### config.mk
export PLATFORM = asap7
export DESIGN_NAME = fft_bfly_unit
export DESIGN_NICKNAME = d
export VERILOG_FILES = /design/src/rtl/fft_bfly_unit.sv
export SDC_FILE = /design/constraint.sdc
export NUM_CORES = 2
export LEC_CHECK = 0
export ABC_AREA = 0
export BUFFER_PORTS_ARGS = -buffer_cell BUFx2_ASAP7_75t_R
export CAP_MARGIN = 0
export CORE_MARGIN = 1.2
export CORE_UTILIZATION = 53
export CORNER = WC
export CTS_BUF_LIST = BUFx2_ASAP7_75t_R BUFx4_ASAP7_75t_R BUFx8_ASAP7_75t_R
export DETAILED_ROUTE_END_ITERATION = 7
export MAX_ROUTING_LAYER = M5
export PLACE_DENSITY = 0.76
export SYNTH_ARGS = -nofsm -noshare
export SYNTH_HDL_FRONTEND = slang
export SYNTH_SLANG_ARGS = --single-unit
### constraint.sdc
# times in ps, capacitances in fF
create_clock -name clk -period 1685 [get_ports clk]
set_input_delay 168.5 -clock clk [delete_from_list [all_inputs] [get_ports clk]]
set_output_delay 168.5 -clock clk [all_outputs]
set_load 5 [all_outputs]
### src/rtl/fft_bfly_unit.sv
// Pipelined radix-2 butterfly: X = A + W*B, Y = A - W*B, written back in place.
// Define FFT_BFLY_SCALE_EN for per-stage halving with round-half-up; otherwise outputs saturate.
module fft_bfly_unit #(
  parameter int N_SAMPLES = 8,
  parameter int DATA_W    = 16,
  parameter int TW_W      = 16,
  parameter int AW        = $clog2(N_SAMPLES)
) (
  input  logic                clk,
  input  logic                rst,
  input  logic                in_valid,
  output logic                in_ready,
  input  logic [AW-1:0]       addr1,
  input  logic [AW-1:0]       addr2,
  input  logic [AW-1:0]       addrT,
  input  logic [AW-1:0]       stage,
  input  logic                in_last,
  output logic [AW-1:0]       rd_addr_a,
  output logic [AW-1:0]       rd_addr_b,
  input  logic [2*DATA_W-1:0] rd_data_a,
  input  logic [2*DATA_W-1:0] rd_data_b,
  output logic [AW-2:0]       tw_addr,
  input  logic [2*TW_W-1:0]   tw_data,
  output logic                wr_en,
  output logic [AW-1:0]       wr_addr_a,
  output logic [AW-1:0]       wr_addr_b,
  output logic [2*DATA_W-1:0] wr_data_a,
  output logic [2*DATA_W-1:0] wr_data_b,
  output logic                busy,
  output logic                done
);

  localparam int PW = DATA_W + TW_W + 1;
  localparam int SW = DATA_W + 2;
  localparam logic signed [PW-1:0] RND = PW'(1) <<< (TW_W - 2);
`ifndef FFT_BFLY_SCALE_EN
  localparam logic signed [SW-1:0] SAT_MAX = SW'((2 ** (DATA_W - 1)) - 1);
  localparam logic signed [SW-1:0] SAT_MIN = SW'(-(2 ** (DATA_W - 1)));
`endif

  logic                     p0_valid, p0_last;
  logic                     p1_valid, p1_last;
  logic                     p2_valid, p2_last;
  logic                     wr_last;
  logic [AW-1:0]            p1_a1, p1_a2, p2_a1, p2_a2;
  logic signed [DATA_W-1:0] p2_a_re, p2_a_im;
  logic signed [DATA_W:0]   p2_wb_re, p2_wb_im;
  logic [AW-1:0]            last_stage;
  logic                     first_seen;
  logic                     accept;
  logic                     unused_addrt_msb;

  logic signed [DATA_W-1:0] a_re, a_im, b_re, b_im;
  logic signed [TW_W-1:0]   w_re, w_im;
  logic signed [PW-1:0]     prod_re, prod_im;
  logic signed [DATA_W:0]   wb_re, wb_im;
  logic signed [SW-1:0]     x_re, x_im, y_re, y_im;

  assign unused_addrt_msb = addrT[AW-1];

  // busy covers tuples not yet presented on the write port; a new stage may be
  // accepted in the write cycle because its RAM read lands one edge after that write.
  assign busy     = p0_valid | p1_valid | p2_valid;
  assign in_ready = !(in_valid && first_seen && (stage != last_stage) && busy);
  assign accept   = in_valid & in_ready;

  assign a_re = rd_data_a[2*DATA_W-1:DATA_W];
  assign a_im = rd_data_a[DATA_W-1:0];
  assign b_re = rd_data_b[2*DATA_W-1:DATA_W];
  assign b_im = rd_data_b[DATA_W-1:0];
  assign w_re = tw_data[2*TW_W-1:TW_W];
  assign w_im = tw_data[TW_W-1:0];

  assign prod_re = PW'(b_re) * PW'(w_re) - PW'(b_im) * PW'(w_im) + RND;
  assign prod_im = PW'(b_re) * PW'(w_im) + PW'(b_im) * PW'(w_re) + RND;
  assign wb_re   = (DATA_W + 1)'(prod_re >>> (TW_W - 1));
  assign wb_im   = (DATA_W + 1)'(prod_im >>> (TW_W - 1));

  always_comb begin
    x_re = SW'(p2_a_re) + SW'(p2_wb_re);
    x_im = SW'(p2_a_im) + SW'(p2_wb_im);
    y_re = SW'(p2_a_re) - SW'(p2_wb_re);
    y_im = SW'(p2_a_im) - SW'(p2_wb_im);
  end

  function automatic logic [DATA_W-1:0] conv(input logic signed [SW-1:0] s);
`ifdef FFT_BFLY_SCALE_EN
    logic signed [SW-1:0] r;
    r = (s + SW'(1)) >>> 1;
    return DATA_W'(r);
`else
    if (s > SAT_MAX) return DATA_W'(SAT_MAX);
    if (s < SAT_MIN) return DATA_W'(SAT_MIN);
    return DATA_W'(s);
`endif
  endfunction

  always_ff @(posedge clk or posedge rst) begin
    if (rst) begin
      p0_valid   <= 1'b0;
      p0_last    <= 1'b0;
      p1_valid   <= 1'b0;
      p1_last    <= 1'b0;
      p2_valid   <= 1'b0;
      p2_last    <= 1'b0;
      wr_last    <= 1'b0;
      rd_addr_a  <= '0;
      rd_addr_b  <= '0;
      tw_addr    <= '0;
      p1_a1      <= '0;
      p1_a2      <= '0;
      p2_a1      <= '0;
      p2_a2      <= '0;
      p2_a_re    <= '0;
      p2_a_im    <= '0;
      p2_wb_re   <= '0;
      p2_wb_im   <= '0;
      wr_en      <= 1'b0;
      wr_addr_a  <= '0;
      wr_addr_b  <= '0;
      wr_data_a  <= '0;
      wr_data_b  <= '0;
      done       <= 1'b0;
      last_stage <= '0;
      first_seen <= 1'b0;
    end else begin
      p0_valid <= accept;
      p0_last  <= accept & in_last;
      if (accept) begin
        rd_addr_a  <= addr1;
        rd_addr_b  <= addr2;
        tw_addr    <= addrT[AW-2:0];
        last_stage <= stage;
        first_seen <= 1'b1;
      end
      // RAM/ROM data appear while the tuple sits in p1
      p1_valid  <= p0_valid;
      p1_last   <= p0_last;
      p1_a1     <= rd_addr_a;
      p1_a2     <= rd_addr_b;
      p2_valid  <= p1_valid;
      p2_last   <= p1_last;
      p2_a1     <= p1_a1;
      p2_a2     <= p1_a2;
      p2_a_re   <= a_re;
      p2_a_im   <= a_im;
      p2_wb_re  <= wb_re;
      p2_wb_im  <= wb_im;
      wr_en     <= p2_valid;
      wr_last   <= p2_last;
      wr_addr_a <= p2_a1;
      wr_addr_b <= p2_a2;
      wr_data_a <= {conv(x_re), conv(x_im)};
      wr_data_b <= {conv(y_re), conv(y_im)};
      done      <= wr_en & wr_last;
    end
  end

endmodule
==> impl_metrics.xml <==
<?xml version="1.0" encoding="UTF-8"?>
<metrics>
  <group name="die">
    <metric name="die_height" unit="microns">38.1</metric>
    <metric name="placement_rows" unit="">131</metric>
    <metric name="floorplan.initialDensity" unit="%">53.6</metric>
    <metric name="core_area" unit="sq um">1260</metric>
    <metric name="die_area" unit="sq um">1450</metric>
    <metric name="num_io_pins" unit="">194</metric>
    <metric name="die_width" unit="microns">38.1</metric>
  </group>
  <group name="layout">
    <metric name="layout.cells.most_common" unit="">INVx1</metric>
    <metric name="syn_to_final_growth" unit="%">5.13</metric>
    <metric name="fraction_of_final_layout_cells_with_drive_strength_greater_than_1" unit="%">35.2</metric>
    <metric name="fillerInstances" unit="">6406</metric>
    <metric name="stdcell_count" unit="">6687</metric>
    <metric name="most-common-layout-cells" unit="">INVx1 (1879), FAx1 (1064), AND2x2 (813)</metric>
    <metric name="fin_nets" unit="">7522</metric>
    <metric name="antenna-diode-count" unit="">0</metric>
  </group>
  <group name="synthesis">
    <metric name="synthDistinctLibCells" unit="">46</metric>
    <metric name="synthesis.area_per_instance" unit="sq um">0.112</metric>
    <metric name="synthesis.yosys.warnings" unit="">1</metric>
    <metric name="yosysSeqAreaShare" unit="%">9.49</metric>
    <metric name="number_of_instances_in_the_synthesized_netlist" unit="">6044</metric>
    <metric name="yosys_register_bits" unit="">169</metric>
    <metric name="mappedNetlistArea" unit="sq um">675</metric>
  </group>
  <group name="setup_path">
    <metric name="timing.critical_path.slowest_cell_delay" unit="ps">104</metric>
    <metric name="setup.worst_path.class" unit="">input port to register</metric>
    <metric name="critical_path.startpoint_type" unit="">input port</metric>
    <metric name="crit_path_end_kind" unit="">register</metric>
    <metric name="critical_path_arrival" unit="ps">1695</metric>
    <metric name="worst-path-max-fanout" unit="">7</metric>
    <metric name="crit_path_start" unit="">tw_data[17]</metric>
    <metric name="critical-path-top-cell-by-count" unit="">FAx1</metric>
    <metric name="crit_reg_reg_startpoint" unit="">p2_wb_re[0]</metric>
    <metric name="rrSetupSlack" unit="ps">315</metric>
    <metric name="r2r_cells" unit="">30</metric>
    <metric name="crit_slowest_cell" unit="">FAx1</metric>
    <metric name="cp_data_required_time" unit="ps">1753</metric>
    <metric name="crit_end" unit="">p2_wb_im[15]</metric>
    <metric name="r2r-end" unit="">wr_data_b[18]</metric>
  </group>
  <group name="route">
    <metric name="drtAntennaViolNets" unit="">0</metric>
    <metric name="vias_per_cell" unit="">6.85</metric>
    <metric name="detail_route.iter0.violations" unit="">979</metric>
    <metric name="routed-via-count" unit="">45800</metric>
    <metric name="m4_wirelength" unit="mm">2.45</metric>
    <metric name="m3RoutedLength" unit="mm">7.38</metric>
    <metric name="detail_route.drc_violations" unit="">0</metric>
    <metric name="wl_m2" unit="mm">4.29</metric>
    <metric name="finalWirelength" unit="mm">14.5</metric>
    <metric name="routedWlPerCell" unit="microns">2.17</metric>
    <metric name="drt_first_pass_iters" unit="">4</metric>
  </group>
  <group name="timing">
    <metric name="rsz0062_at_grt" unit="">no</metric>
    <metric name="fin_crit" unit="ps">1627</metric>
    <metric name="timing.max_slew.rel_slack" unit="%">14.5</metric>
    <metric name="final_critical_path_setup_slack" unit="ps">57.5</metric>
    <metric name="highest_achievable_clock_rate" unit="GHz">0.614</metric>
    <metric name="finalClockSkew" unit="ps">11.3</metric>
    <metric name="timing.final.hold_violations" unit="">0</metric>
    <metric name="setup_viol" unit="">0</metric>
    <metric name="maxSlewViolCount" unit="">0</metric>
    <metric name="worst_slew_pin_slew" unit="ps">274</metric>
    <metric name="final_min_period_over_clock_period" unit="%">96.6</metric>
  </group>
  <group name="cts">
    <metric name="path_clk_slew" unit="ps">34</metric>
    <metric name="clock_tree.htree_level_count" unit="">4</metric>
    <metric name="cts.sinks" unit="">169</metric>
    <metric name="cts-buffers-inserted" unit="">17</metric>
    <metric name="tritoncts_clock_tree" unit="">built</metric>
    <metric name="clk_path_buf_depth" unit="">2</metric>
    <metric name="clockRootBuffer" unit="">BUFx8</metric>
    <metric name="cts_resized" unit="">0</metric>
    <metric name="clock_latency_at_the_later_pin_of_the_worst_skew_pair" unit="ps">104</metric>
  </group>
  <group name="global_route">
    <metric name="first_global_vias" unit="">45400</metric>
    <metric name="gr-total-overflow" unit="">0</metric>
    <metric name="grtUsageTotal" unit="%">16.4</metric>
    <metric name="grt_pass1_wl" unit="mm">23.5</metric>
    <metric name="maximum_number_of_pins_on_one_net_before_global_route_repair" unit="">67</metric>
  </group>
  <group name="placed_design">
    <metric name="dp.cells" unit="">6649</metric>
    <metric name="finalWeightedCongestion" unit="">0.723</metric>
    <metric name="pre_cts_ws" unit="ps">-48.1</metric>
    <metric name="portBuffers" unit="">192</metric>
    <metric name="hpwlAfterDp" unit="mm">12.7</metric>
  </group>
  <group name="min_path">
    <metric name="hp-class" unit="">input port to register</metric>
  </group>
  <group name="run_status">
    <metric name="status" unit="">finished, final reports clean</metric>
  </group>
  <group name="job">
    <metric name="max_cap_violations" unit="">0</metric>
  </group>
</metrics>
## through the flow
stage	cell area, sq um	utilization (%)	hold WS (ps)	setup TNS, ps
6_report	710	56.3	60.5	0
5_1_grt	710	56.3	50.0	0
4_1_cts	709	56.3	49.3	0
3_5_place_dp	703	55.8	68.3	-263
3_3_place_gp	703	55.8	67.4	-88.6
2_1_floorplan	683	-	67.2	-3.22
## worst min path at each step
stage	slack, ps	to	depth (start not counted)	from
6_report	60	p2_a_im[8]	1	rd_data_a[8]
5_1_grt	50	p2_a_im[6]	1	rd_data_a[6]
4_1_cts	49	p2_a_im[6]	1	rd_data_a[6]
3_5_place_dp	68	wr_addr_b[2]	1	p2_a2[2]
3_3_place_gp	67	wr_addr_b[2]	1	p2_a2[2]
2_1_floorplan	67	p1_last	1	p0_last
## per-layer routing
layer  global-route usage (%)  vias to the layer above  part of all wire [%]
M1                          -                    15200                     -
M2                       29.1                    26700                    30
M3                       26.2                     3650                    51
M4                       4.13                      265                    17
M5                       2.07                        0                   2.6
M6                          -                        0                     0
M7                          -                        -                     0
## synth_stat cells (all sizes together)
cell | count | area [sq um]
AND5 | 4 | 0.467
AOI211 | 3 | 0.525
XOR2 | 164 | 26.3
AOI22 | 6 | 0.875
NAND2 | 321 | 28.1
AO222 | 1 | 0.175
OA22 | 5 | 0.729
AOI221 | 3 | 0.612
OR3 | 56 | 4.90
OR2 | 82 | 7.17
AND2 | 814 | 71.3
OA222 | 1 | 0.175
AO22 | 14 | 1.84
AND3 | 81 | 7.09
NOR2 | 100 | 8.75
TIEHI | 1 | 0.0437
MAJ | 159 | 20.9
AO31 | 4 | 0.933
NOR3 | 5 | 0.802
OAI22 | 2 | 0.292
AO21 | 103 | 9.01
AOI21 | 21 | 2.45
AND4 | 21 | 2.14
OA221 | 3 | 0.700
AO211 | 2 | 0.467
AO221 | 8 | 1.17
OA31 | 6 | 1.31
XNOR2 | 401 | 64.5
OR5 | 3 | 0.350
OAI21 | 33 | 3.85
OA21 | 100 | 10.2
DFFASRHQN | 169 | 64.1
FA | 1064 | 217
INV | 1889 | 82.7
NAND3 | 3 | 0.481
OA211 | 54 | 6.30
AO32 | 21 | 2.45
OR4 | 18 | 1.85
BUF | 299 | 22.0
## cells by family after synthesis
group / after synthesis / synth area share [%]
compound gates: 390 / 6.53
xor+xnor: 565 / 13.5
fa+ha+maj: 1223 / 35.3
buf+inv: 2188 / 15.5
flops: 169 / 9.49
other cells: 1 / 0.00648
simple gates: 1508 / 19.8
## timing repair
action                     CTS  global route
setup endpoints to repair    0             2
hold endpoints to repair     0             0
setup buffers                0             6
hold buffers                 0             0
## flip-flops by register name (all words and copies together), names as in the netlist, 16 cells and up
name / count
wr_data_b: 32
p2_a_re: 16
p2_wb_im: 17
p2_wb_re: 17
p2_a_im: 16
wr_data_a: 32
## final cells by class
class / count / area [sq um] / area share (%)
clock buffers: 17 / 2.97 / 0.419
clock inverters: 15 / 3.00 / 0.423
inverters: 1889 / 82.8 / 11.7
multi-input cells: 3686 / 506 / 71.3
flip-flops and latches: 169 / 64.1 / 9.03
well taps: 328 / 9.56 / 1.35
tie cells: 169 / 7.39 / 1.04
repair buffers: 414 / 33.7 / 4.74
## critical path: cells and delay by family
family,cells,cell delay [ps]
buffers and inverters,8,273
xor gates and xnor gates,1,73
and+or+nand+nor,6,332
adders and majority gates,8,617
AOI/OAI and AO/OA,4,221
Power is not shown: default switching activity piles up to over one toggle a cycle in this logic, so the estimate is an artifact.
